==> src/rtl/pcie_scram_ctrl.sv <==
`default_nettype none
// ============================================================================
// pcie_scram_ctrl : per-symbol ordered-set parser driving scrambler seed/hold/bypass
// Revision 1.0
// ============================================================================
module pcie_scram_ctrl #(
  parameter int         TS_LEN  = 16,
  parameter logic [7:0] SYM_COM = 8'hBC,
  parameter logic [7:0] SYM_SKP = 8'h1C,
  parameter logic [7:0] SYM_PAD = 8'hF7
) (
  input  logic       clk,
  input  logic       rstb,
  input  logic       valid_in,
  input  logic [7:0] data_in,
  input  logic       k_in,
  input  logic       cfg_scram_disable,
  output logic       valid_out,
  output logic [7:0] data_out,
  output logic       k_out,
  output logic       lfsr_seed,
  output logic       lfsr_hold,
  output logic       scram_bypass,
  output logic [1:0] os_type,
  output logic       err_ts_trunc
);

  localparam int            CW     = $clog2(TS_LEN);
  localparam logic [CW-1:0] C_LAST = CW'(TS_LEN - 1);

  typedef enum logic [2:0] {
    S_DATA     = 3'd0,
    S_OS_ID    = 3'd1,
    S_TS_BODY  = 3'd2,
    S_SKP_OS   = 3'd3,
    S_OTHER_OS = 3'd4
  } state_t;

  state_t        r_state;
  state_t        w_next;
  logic [CW-1:0] r_cnt;
  logic [CW-1:0] w_cnt_next;
  logic          w_is_com;
  logic          w_is_skp;
  logic          w_seed;
  logic          w_hold;
  logic          w_byp;
  logic [1:0]    w_os;
  logic          w_err;

  assign w_is_com = k_in && (data_in == SYM_COM);
  assign w_is_skp = k_in && (data_in == SYM_SKP);

  always_ff @(posedge clk or negedge rstb) begin
    if (!rstb) begin
      r_state <= S_DATA;
      r_cnt   <= '0;
    end else begin
      r_state <= w_next;
      r_cnt   <= w_cnt_next;
    end
  end

  always_comb begin
    w_next     = r_state;
    w_cnt_next = r_cnt;
    w_seed     = 1'b0;
    w_hold     = 1'b0;
    w_byp      = 1'b1;
    w_os       = 2'd0;
    w_err      = 1'b0;
    if (!valid_in) begin
      // Idle slot: freeze the LFSR and keep the garbage byte unscrambled.
      w_hold = 1'b1;
    end else if (w_is_com) begin
      w_seed     = 1'b1;
      w_os       = 2'd3;
      w_err      = (r_state == S_TS_BODY);
      w_next     = S_OS_ID;
      w_cnt_next = CW'(1);
    end else begin
      case (r_state)
        S_OS_ID: begin
          if (w_is_skp) begin
            w_hold = 1'b1;
            w_os   = 2'd2;
            w_next = S_SKP_OS;
          end else if (!k_in || (data_in == SYM_PAD)) begin
            w_os       = 2'd1;
            w_next     = S_TS_BODY;
            w_cnt_next = CW'(2);
          end else begin
            w_os   = 2'd3;
            w_next = S_OTHER_OS;
          end
        end
        S_TS_BODY: begin
          w_os = 2'd1;
          if (r_cnt == C_LAST) begin
            w_next     = S_DATA;
            w_cnt_next = '0;
          end else begin
            w_cnt_next = r_cnt + 1'b1;
          end
        end
        S_SKP_OS: begin
          if (w_is_skp) begin
            w_hold = 1'b1;
            w_os   = 2'd2;
          end else begin
            // End of SKP run: this symbol is already ordinary traffic.
            w_next     = S_DATA;
            w_cnt_next = '0;
            w_byp      = k_in;
          end
        end
        S_OTHER_OS: begin
          if (k_in) begin
            w_os = 2'd3;
          end else begin
            w_next     = S_DATA;
            w_cnt_next = '0;
            w_byp      = 1'b0;
          end
        end
        default: begin
          w_byp = k_in;
        end
      endcase
    end
  end

  always_ff @(posedge clk or negedge rstb) begin
    if (!rstb) begin
      valid_out    <= 1'b0;
      data_out     <= 8'h00;
      k_out        <= 1'b0;
      lfsr_seed    <= 1'b0;
      lfsr_hold    <= 1'b0;
      scram_bypass <= 1'b0;
      os_type      <= 2'd0;
      err_ts_trunc <= 1'b0;
    end else begin
      valid_out    <= valid_in;
      data_out     <= data_in;
      k_out        <= k_in;
      lfsr_seed    <= w_seed;
      lfsr_hold    <= w_hold & ~w_seed;
      scram_bypass <= w_byp | cfg_scram_disable;
      os_type      <= w_os;
      err_ts_trunc <= w_err;
    end
  end

endmodule
`default_nettype wire

==> config.mk <==
export PLATFORM = asap7
export DESIGN_NAME = pcie_scram_ctrl
export DESIGN_NICKNAME = d
export VERILOG_FILES = /design/src/rtl/pcie_scram_ctrl.sv
export SDC_FILE = /design/constraint.sdc
export NUM_CORES = 1
export LEC_CHECK = 0
export BUFFER_PORTS_ARGS = -buffer_cell BUFx2_ASAP7_75t_R
export CAP_MARGIN = 20
export CORE_ASPECT_RATIO = 0.7
export CORE_UTILIZATION = 45
export CORNER = TC
export CTS_CLUSTER_DIAMETER = 15
export DETAILED_ROUTE_END_ITERATION = 10
export PLACE_DENSITY = 0.69
export SYNTH_ARGS = -nofsm -noshare
export SYNTH_HDL_FRONTEND = slang
export SYNTH_SLANG_ARGS = --single-unit
==> constraint.sdc <==
# times in ps, capacitances in fF
create_clock -name clk -period 546 [get_ports clk]
set_input_delay 27.3 -clock clk [delete_from_list [all_inputs] [get_ports clk]]
set_output_delay 27.3 -clock clk [all_outputs]
set_load 2 [all_outputs]
* Yosys cells after proc, flatten, opt, wreduce, memory -nomap -nowiden *
Cells that the tools add are included.

storage, ports and cells
  bits in registers = 23
  input port bits = 13
  output and inout bits = 16
  logic and storage cells = 70

cells by class
  add/sub/neg operators = 1
  equal/unequal tests = 13
  muxes and demuxes = 34
  bitwise gates (word level) = 3
  reduce and logical (&&, ||, !) cells = 9

operators with widths
  kind                   number
  $mux W4                6
  $mux W3                6
  $eq A8 B8 Y1 const B   2
  $pmux W4 S4            1
  $mux W1                12
  $mux W2                6
  $ne A3 B3 Y1 const B   4
  $pmux W3 S4            1
  $eq A8 B5 Y1 const B   1
  $pmux W2 S4            1
  $eq A3 B2 Y1 const B   2
  $reduce_and A6 Y1      1
  $reduce_and A5 Y1      1
  $reduce_bool A5 Y1     1
  $add A4 B1 Y4 const B  1
  $eq A4 B4 Y1 const B   1
  $reduce_or A2 Y1       2
  $eq A3 B1 Y1 const B   1
  $eq A3 B3 Y1 const B   1
  $ne A3 B2 Y1 const B   1
  $pmux W1 S3            1
  $logic_and A1 B1 Y1    2
  $and A1 B1 Y1          1
  $logic_not A1 Y1       1
  other kinds (3)        3

* Depth between registers and ports, before layout *
Gate-level depths: netlist of run 1.

  word-level depth = 7
  gate-level depth with buffers = 8
  mapped depth without buffers = 6

* Worst setup path before layout of run 1 *
OpenSTA, ideal clock, no wires.

  path kind = register to register
  start = register r_state[0]
  end = register r_state[2]
  library setup time = 18.8 ps
  arrival time = 252.2 ps
  data required time = 527.2 ps
  slack = 275.0 ps
  stages on the path, launching flop included = 8
  buffers on the path = 1
  period minus slack after synthesis = 271.0 ps
  path through = DFFASRHQNx1 BUFx2 INVx1 AND3x1 OR4x2 AND4x2 AND5x1 AO21x2

between the ends
  longest elaborated chain between the ends = 3
  elaborated cells on any way between the ends = 11
  classes of those cells = eq/ne: 7; mux: 2; reduce/logical: 2

RTL lines
  what                                                    line  text
  from (decl)                                             39    state_t r_state;
  from (signal assigned)                                  59    r_state <= w_next;
  $eq A3 B2 Y1, or another cell as far along              82    case (r_state)
  $ne A3 B2 Y1 (no line), or another cell as far along    n/a
  $reduce_and A5 Y1 (no line) or $mux W3 (tied branches)  n/a

Parallel ways exist; a longest one is shown, timed or not.
A chain may end at the register's enable or synchronous reset.

* Worst setup path after layout of run 1 *
Same ends and word-level chain as after synthesis.

==> summary.txt, run 1 <==
Cells on worst reg2reg path: 6
Overall die height: 7.085 um
PwrDens: 7318 nW/um^2
Global Route Usage Sum: 6.452%
Register area: 8.719 um^2
CTS tree: done
M4 Wirelength: 25 um
TritonCTS Sinks: 23
Clock Root Buffer: BUFx2
GPL Wtd Cong: 0.4997
Clk buf depth: 2
Drt drc: 0
Average size of a mapped cell: 0.1409 um^2
Overflow after GRT: 0
R2R Setup Slk: 246 ps
I/O pins: 29
Cell Count, Final, Fillers Out: 227
Global-route wire length before repair: 551 um
WL M3: 158 um
Ratio of cells with drive above 1 in the final layout: 37.70%
Htree depth: 1
Sequential area share after synthesis: 52.46%
Clock slew at reported path FFs: 37 ps
ANT cells: 0
Reg-to-Reg Start: r_state[0]
Relative slew slack: 67.44%
Core area: 35.17 um^2
Fmax: 3.333 GHz
Post_cts resized: 0
Clock Latency Late Sink: 48 ps
R2r endpoint: r_state[2]
Placed Cells: 202
Final setup vio count: 0
Status: finished, final reports clean
LEAKAGE: 14.57 nW
Crit path kind: reg -> reg
Synth Register Bits: 23
WHS: 0.5659 ps
Final Worst Setup Slack: 245.9 ps
Worst Setup End Kind: flop
Placed wire-length estimate: 240.7 um
Die area: 65.64 um^2
Placement Rows: 18
Fillers: 185
DR pass1 iterations: 2
CP required: 583 ps
Worst-path fanout max: 7
# hold bufs at CTS: 21
Pre-CTS setup slack: 254.5 ps
Final Cell Area: 22.47 um^2
Port Buf Inserts: 28
Max Cap Viol: 0
Wirelength per Cell: 1.419 um
Netlist cell types: 26
Worst Path Arrival: 337 ps
Skew final: 3.829 ps
Initial core utilization: 47.26%
Vias in the first global route: 1289
Post-placement cell area: 20.51 um^2
Wl on M2: 118 um
Synth Cell Area: 16.62 um^2
Via count: 1319
Multi-input combinational cell area: 6.459 um^2
ANT nets after route: 0
CTS buffer count: 3
Fin. Hold Viols: 0
Final period utilization: 54.95%
Critical Path Start Type: flop
Power, Total: 0.1644 mW
Vias per inst: 5.811
Worst min path class: in -> async
Clock period minus worst slack: 300.1 ps
Utilization after layout: 63.89%
DRT iter0 DRCs: 18
Final slew viol count: 0
Actual slew at the worst max-slew pin: 104.2 ps
P&R area growth vs syn: 35.18%
Final wirelength: 322 um
Largest net degree at the start of global routing: 24
Final-stage net count: 205
Commonest non-fill, non-tap cell in the layout: BUFx2
Synth Instances: 118
Chip width: 9.264 um
Total negative setup slack: 0 ps
Synthesis Warnings: 1
RSZ-0062 raised after global routing: false
Most frequent cells in the layout: BUFx2, INVx1, DFFASRHQNx1, TIEHIx1, NAND2x1
Setup Fix Bufs, Post-CTS: 0
Maximum VDD drop: 1.973 mV
-- cell usage after synthesis --
| cell | number | area share (%) |
|---|---|---|
| TIEHIx1 | 1 | 0.26 |
| AOI21x1 | 1 | 0.70 |
| AND5x1 | 2 | 1.4 |
| OR3x1 | 7 | 3.7 |
| OA211x2 | 2 | 1.4 |
| OR5x1 | 2 | 1.4 |
| BUFx3 | 1 | 0.53 |
| OR4x1 | 3 | 1.8 |
| NAND2x1 | 8 | 4.2 |
| OR2x2 | 2 | 1.1 |
| BUFx2 | 1 | 0.44 |
| XNOR2x2 | 1 | 0.96 |
| AND4x1 | 1 | 0.61 |
| OR4x2 | 1 | 0.70 |
| DFFASRHQNx1 | 23 | 52 |
| AND4x2 | 3 | 2.1 |
| AND3x1 | 4 | 2.1 |
| AND2x2 | 2 | 1.1 |
| INVx1 | 27 | 7.1 |
| AND5x2 | 1 | 1.8 |
| OAI21x1 | 4 | 2.8 |
| INVx2 | 1 | 0.35 |
| OA21x2 | 5 | 3.1 |
| AO21x1 | 7 | 3.7 |
| NOR2x1 | 7 | 3.7 |
| AO21x2 | 1 | 0.61 |
-- area by class of cell --
class,instances,share of cell area (%)
Inverter,28,5.516
Timing Repair Buffer,49,15.90
Multi-Input combinational cell,64,28.75
Clock buffer,4,1.882
Tap cell,36,4.672
Sequential cell,23,38.81
Tie cell,23,4.478
-- critical path, cell delays in order, from the launching register on --
cell and delay [ps]:
DFFASRHQNx1 90, INVx1 32, AND3x1 41, OR4x2 25
AND4x2 39, AND5x1 43, AO21x2 18
-- per-layer routing --
layer	share of wire, %	global-route usage, %	vias to the layer above
M1	-	-	509
M2	37	13.66	705
M3	49	13.07	82
M4	7.8	2.099	23
M5	5.9	2.882	0
M6	0	0	0
M7	0	0	-
-- sequential cells by signal, summed over array words and instances (netlist names) --
signal,cells
scram_bypass,1
lfsr_seed,1
r_cnt,4
k_out,1
err_ts_trunc,1
data_out,8
r_state,3
os_type,2
valid_out,1
lfsr_hold,1
-- kinds of logic (layout without fill, tap and decap cells) --
| family | Yosys count | count (layout) | share of synthesized area, % |
|---|---|---|---|
| AND/OR/NAND/NOR | 43 | 43 | 25.61 |
| buffers and inverters | 30 | 81 | 8.421 |
| flip-flops | 23 | 23 | 52.46 |
| AO/OA/AOI/OAI | 20 | 20 | 12.28 |
| other | 1 | 23 | 0.2632 |
| XOR/XNOR | 1 | 1 | 0.9649 |
-- report_power, final --
part	total, mW	switching (mW)	internal (mW)
sequential	0.0637	0.0113	0.0524
clock	0.0279	0.0146	0.0133
combinational	0.0728	0.0369	0.0359
-- how the worst max path moves through the flow --
stage	end	start	slack, ps	cells past startpoint
CTS	r_state[2]	r_state[0]	249	6
finish	r_state[2]	r_state[0]	246	6
detailed placement	r_state[2]	r_state[0]	254	6
global route	r_state[2]	r_state[0]	239	6
global placement	r_state[2]	r_state[0]	261	6
floorplan	r_state[2]	r_state[0]	275	7
(Power assumes the default switching activity.)
==> run 2, diff against run 1 <==
- PLACE_DENSITY: 0.69 -> 0.72
- clock period: 546 -> 250 ps (I/O delays scaled with it)
==> run 2 against run 1 <==
Effect of this change:
- the run now ends with negative setup slack unresolved
- register-to-register slack worse by 260 ps
- final area is 13% higher
- clock skew is 0.20 ps higher
- total power grew to 2.6 times the previous value
- cell count is 14% higher
- global-route usage is 1.7 points higher
- maximum frequency is 12% higher
- first-iteration DRC count is 44% lower
- non-clock buffer count is 31 higher
- setup slack worse by 260 ps
- critical endpoint is now r_state[0]
- largest power group unchanged
- highest routed layer unchanged
==> summary.txt, run 2 (synthesis results as in run 1) <==
Global-route wire length before repair: 666 um (+21%)
Clock Root Buffer: BUFx2
CTS tree: done
Vias in the first global route: 1431 (+11%)
RSZ-0062 raised after global routing: true
Commonest non-fill, non-tap cell in the layout: BUFx2
Cell Count, Final, Fillers Out: 258 (+14%)
CP max-delay cell: DFFASRHQNx1
Final wirelength: 398 um (+24%)
Final setup vio count: 7 (+7)
Failing checks: negative setup slack
CTS buffer count: 3 (unchanged)
Core area: 35.17 um^2 (unchanged)
Critical Path Start Type: flop
Clock slew at reported path FFs: 39 ps (+2 ps)
Global Route Usage Sum: 8.171% (+1.7 points)
Fillers: 169 (-8.6%)
Placed wire-length estimate: 267.7 um (+11%)
Largest net degree at the start of global routing: 24 (unchanged)
Crit path kind: reg -> reg
Clk buf depth: 2 (unchanged)
Overall die height: 7.085 um (unchanged)
Final Cell Area: 25.35 um^2 (+13%)
Skew final: 4.029 ps (+0.2006 ps)
Placement Rows: 18 (unchanged)
Post-placement cell area: 22.54 um^2 (+9.9%)
WHS: 0.5627 ps (-0.003151 ps)
Wirelength per Cell: 1.543 um (+8.8%)
I/O pins: 29 (unchanged)
Placed Cells: 222 (+9.9%)
Maximum VDD drop: 4.986 mV (+150%)
Worst Setup End Kind: flop
Final period utilization: 107.0% (+52 points)
CP required: 286 ps (-297 ps)
ANT cells: 0 (unchanged)
Relative slew slack: 68.22% (+0.78 points)
Worst-path fanout max: 5 (-2)
Chip width: 9.264 um (unchanged)
Status: finished, violations left
Final slew viol count: 0 (unchanged)
Final-stage net count: 236 (+15%)
Worst min path class: in -> async
Critical Path, Cell by Cell: NAND2x2 -> NOR2x1 -> OR4x2 -> AND4x2 -> OA211x2 -> AOI21x1
GPL Wtd Cong: 0.5234 (+4.7%)
Overflow after GRT: 0 (unchanged)
Fin. Hold Viols: 0 (unchanged)
Number of flip-flops in the largest register: 8 (unchanged)
Most flops, register: data_out
DRT iter0 DRCs: 10 (-8)
Ratio of cells with drive above 1 in the final layout: 48.20% (+11 points)
Utilization after layout: 72.10% (+8.2 points)
Clock period minus worst slack: 267.5 ps (-32.52 ps)
Power, Total: 0.4290 mW (+160%)
Die area: 65.64 um^2 (unchanged)
Biggest regs: data_out: 8 flops, r_cnt: 4 flops, r_state: 3 flops
Vias per inst: 5.620 (-3.3%)
PwrDens: 16920 nW/um^2 (+130%)
Clock Latency Late Sink: 49 ps (about the same)
Register area: 8.719 um^2 (unchanged)
Initial core utilization: 47.26% (unchanged)
Most frequent cells in the layout: BUFx2, INVx1, DFFASRHQNx1, TIEHIx1, BUFx3
Htree depth: 1 (unchanged)
P&R area growth vs syn: 52.55%
Multi-input combinational cell area: 6.576 um^2 (+1.8%)
Max Cap Viol: 0 (unchanged)
LEAKAGE: 18.61 nW (+28%)
CP peak stage delay: 88 ps (about the same)
ANT nets after route: 0 (unchanged)
Fmax: 3.738 GHz (+12%)
Via count: 1450 (+9.9%)
Worst Path Arrival: 304 ps (-33 ps)
Port Buf Inserts: 28 (unchanged)
R2R Setup Slk: -18 ps (-263 ps)
Drt drc: 0 (unchanged)
Actual slew at the worst max-slew pin: 101.7 ps (-2.493 ps)
Total negative setup slack: -92.42 ps (-92.42 ps)
DR pass1 iterations: 4 (+2)
Final Worst Setup Slack: -17.53 ps (-263.5 ps)
TritonCTS Sinks: 23 (unchanged)
Pre-CTS setup slack: -14.89 ps (-269.4 ps)
-- run 2: critical path: cells and delay by family, from the launching register on --
family             cells  cell delay, ps
DFF                    1              88
AOI/OAI and AO/OA      2              51
and+or+nand+nor        4             115
-- run 2: metal layers --
layer	global-route usage [%]	vias up	wire [um]
M7	0	-	0
M6	0	0	0
M5	4.290	0	26
M4	3.210	21	45
M3	16.68	99	196
M2	16.11	759	128
M1	-	571	-
-- run 2: timing repair --
item                                    CTS  global route
hold buffers                             28             0
resized for setup                         0             0
pin swaps                                 7             2
endpoints found under the hold margin    39             0
setup buffers                             2             2
endpoints found under the setup margin    7             7
-- run 2: area by class of cell --
type | instances | area share [%]
inverter | 28 | 5.060
tap | 36 | 4.140
multi-input combinational | 64 | 25.93
sequential | 23 | 34.39
tie | 23 | 3.968
clock buffer | 4 | 1.668
timing repair buffer | 80 | 24.84
-- run 2: path summary, 6_finish.rpt --
check | startpoint | to | cells past startpoint
max in group asynchronous | rstb | err_ts_trunc | 3
worst max register to register | r_state[1] | r_state[0] | 6
worst max-delay path | r_state[1] | r_state[0] | 6
min in group clk | data_in[5] | data_out[5] | 4
worst min register to register | r_cnt[2] | r_cnt[2] | 2
worst min-delay path | rstb | r_state[1] | 3
-- run 2: where the power goes --
part	internal [mW]	total, mW	switching (mW)
sequential	0.114	0.130	0.0155
clock	0.0292	0.0626	0.0334
combinational	0.128	0.236	0.108
total	0.272	0.429	0.157
==> run 3, diff against run 2 <==
- REMOVE_ABC_BUFFERS: unset -> 1
==> run 3 against run 2 <==
Effect of this change:
- the flow finishes with violations (negative hold slack, negative setup slack)
- sequential share of layout area is 0.059 points higher
- clock skew is 1.3 ps higher
- global-route usage is 0.38 points lower
- first-iteration DRC count grew to 4.0 times the previous value
- setup slack got worse by 1.5 ps
- non-clock buffer count is 2 higher
- final area fell by 0.17%
- clock-buffer cell count is the same
- largest cell class unchanged
- core utilization fell by 0.12 points
- total power down 1.5%
- via count rose by 1.9%
==> summary.txt, run 3 (synthesis results as in run 1) <==
DRT iter0 DRCs: 40 (+30)
Final slew viol count: 0 (unchanged)
Vias in the first global route: 1428 (-0.21%)
Vias per inst: 5.685 (+1.1%)
Chip width: 9.264 um (unchanged)
TritonCTS Sinks: 23 (unchanged)
PwrDens: 16690 nW/um^2 (-1.4%)
Port Buf Inserts: 28 (unchanged)
Critical Path Start Type: flop
Final Cell Area: 25.31 um^2 (-0.17%)
Cells on worst reg2reg path: 6 (unchanged)
I/O pins: 29 (unchanged)
DR pass1 iterations: 2 (-2)
Via count: 1478 (+1.9%)
Clock Latency Late Sink: 50 ps (about the same)
Pint: 0.2697 mW (-0.84%)
Crit path kind: reg -> reg
Power share of the combinational group: 54.7% (-0.4 points)
Fmax: 3.717 GHz (-0.56%)
Post_cts resized: 0 (unchanged)
Initial core utilization: 47.26% (unchanged)
Placed wire-length estimate: 255.1 um (-4.7%)
CP required: 288 ps (about the same)
Drt drc: 0 (unchanged)
Most frequent cells in the layout: BUFx2, INVx1, BUFx3
Largest net degree at the start of global routing: 24 (unchanged)
Clock Root Buffer: BUFx2
Core area: 35.17 um^2 (unchanged)
LEAKAGE: 18.55 nW (-0.34%)
Post-placement cell area: 22.41 um^2 (-0.58%)
Total negative setup slack: -76.77 ps (+15.64 ps)
Final wirelength: 376 um (-5.5%)
Actual slew at the worst max-slew pin: 103.7 ps (+1.965 ps)
Fin. Hold Viols: 5 (+5)
Power, Total: 0.4224 mW (-1.5%)
Max Cap Viol: 0 (unchanged)
Final setup vio count: 7 (unchanged)
Sequential share of power: 30.7% (+0.4 points)
Overall die height: 7.085 um (unchanged)
CTS buffer count: 3 (unchanged)
Maximum VDD drop: 4.613 mV (-7.5%)
Worst-path fanout max: 6 (+1)
Failing checks: negative hold slack, negative setup slack
Overflow after GRT: 0 (unchanged)
Worst Path Arrival: 307 ps (+3 ps)
Ratio of cells with drive above 1 in the final layout: 46.88% (-1.3 points)
Final-stage net count: 238 (+0.85%)
Die area: 65.64 um^2 (unchanged)
Clk buf depth: 2 (unchanged)
Status: finished, violations left
Commonest non-fill, non-tap cell in the layout: BUFx2
Switching portion of total power: 36.14% (-0.45 points)
ANT nets after route: 0 (unchanged)
RSZ-0062 raised after global routing: true
Clk pwr share: 14.7% (about the same)
Biggest regs: data_out: 8 flops, r_cnt: 4 flops, r_state: 3 flops
GPL Wtd Cong: 0.5349 (+2.2%)
Wirelength per Cell: 1.446 um (-6.3%)
Number of flip-flops in the largest register: 8 (unchanged)
Utilization after layout: 71.97% (-0.12 points)
Relative slew slack: 67.60% (-0.61 points)
Htree depth: 1 (unchanged)
Global-route wire length before repair: 650 um (-2.4%)
Clock slew at reported path FFs: 38 ps (about the same)
CTS tree: done
ANT cells: 0 (unchanged)
Most flops, register: data_out
Final period utilization: 107.6% (+0.60 points)
Final Worst Setup Slack: -19.03 ps (-1.499 ps)
WHS: -2.037 ps (-2.599 ps)
Worst Setup End Kind: flop
Placement Rows: 18 (unchanged)
Psw: 0.1527 mW (-2.7%)
Worst min path class: in -> async
P&R area growth vs syn: 52.28%
Global Route Usage Sum: 7.788% (-0.38 points)
Skew final: 5.293 ps (+1.263 ps)
Clock period minus worst slack: 269.0 ps (+1.499 ps)
[run 3: cell count changes in the layout (fill, tap and decap cells not counted)]
cell,change
NAND2x2,-1
NAND2x1,+1
INVx1,+3
BUFx3,+3
AND2x4,-1
BUFx6f,-1
INVx2,-3
AND2x2,+1
[run 3: final cells by class]
cell class	count	area, um^2
flip-flops and latches	23	8.719
clock buffers	4	0.4228
tie cells	23	1.006
multi-input cells	64	6.459
repair buffers	82	6.415
inverters	28	1.239
well taps	36	1.050
fillers	174	9.856
[run 3: power by group through the flow]
stage	combinational (mW)	clock, mW	sequential, mW
after floorplan	0.126	0	0.139
after global placement	0.199	0	0.132
after detailed placement	0.202	0	0.132
after CTS	0.221	0.0625	0.129
after global routing	0.240	0.0653	0.131
final	0.231	0.0621	0.129
[run 3: critical path, cell delays in order, from the launching register on]
cell and delay, ps:
DFFASRHQNx1 84, INVx1 30, OR3x1 25, OR3x1 18, AND4x2 41, AND5x1 41, AO21x2 18
[run 3: final timing paths]
| kind | start | to | slack [ps] |
|---|---|---|---|
| max | r_state[2] | r_state[2] | -19 |
| min | rstb | data_out[2] | -2 |
| max reg2reg | r_state[2] | r_state[2] | -19 |
| min reg2reg | r_cnt[2] | r_cnt[2] | 72 |
| max in group asynchronous | rstb | data_out[1] | 220 |
| min in group clk | data_in[4] | data_out[4] | 9 |
[run 3: stage by stage]
stage | setup slack, ps | hold slack (ps) | instances
after global routing | -22.62 | 0.8033 | 260
after global placement | -9.950 | 20.26 | 223
final | -19.03 | -2.037 | 260
after detailed placement | -15.54 | 20.43 | 223
after CTS | -13.22 | 1.499 | 258
after floorplan | -27.35 | -8.663 | 138
[run 3: timing repair]
action / CTS / global route
setup buffers: 3 / 2
hold endpoints to repair: 39 / 0
setup endpoints to repair: 6 / 7
pin swaps: 5 / 0
hold buffers: 28 / 0
[run 3: routing by layer]
metal	part of all wire, %	GRT usage [%]	routed length, um	vias up
M1	-	-	-	575
M2	35	16.56	130	758
M3	48	15.99	182	126
M4	12	2.901	44	19
M5	4.8	2.748	18	0
M6	0	0	0	0
M7	0	0	0	-
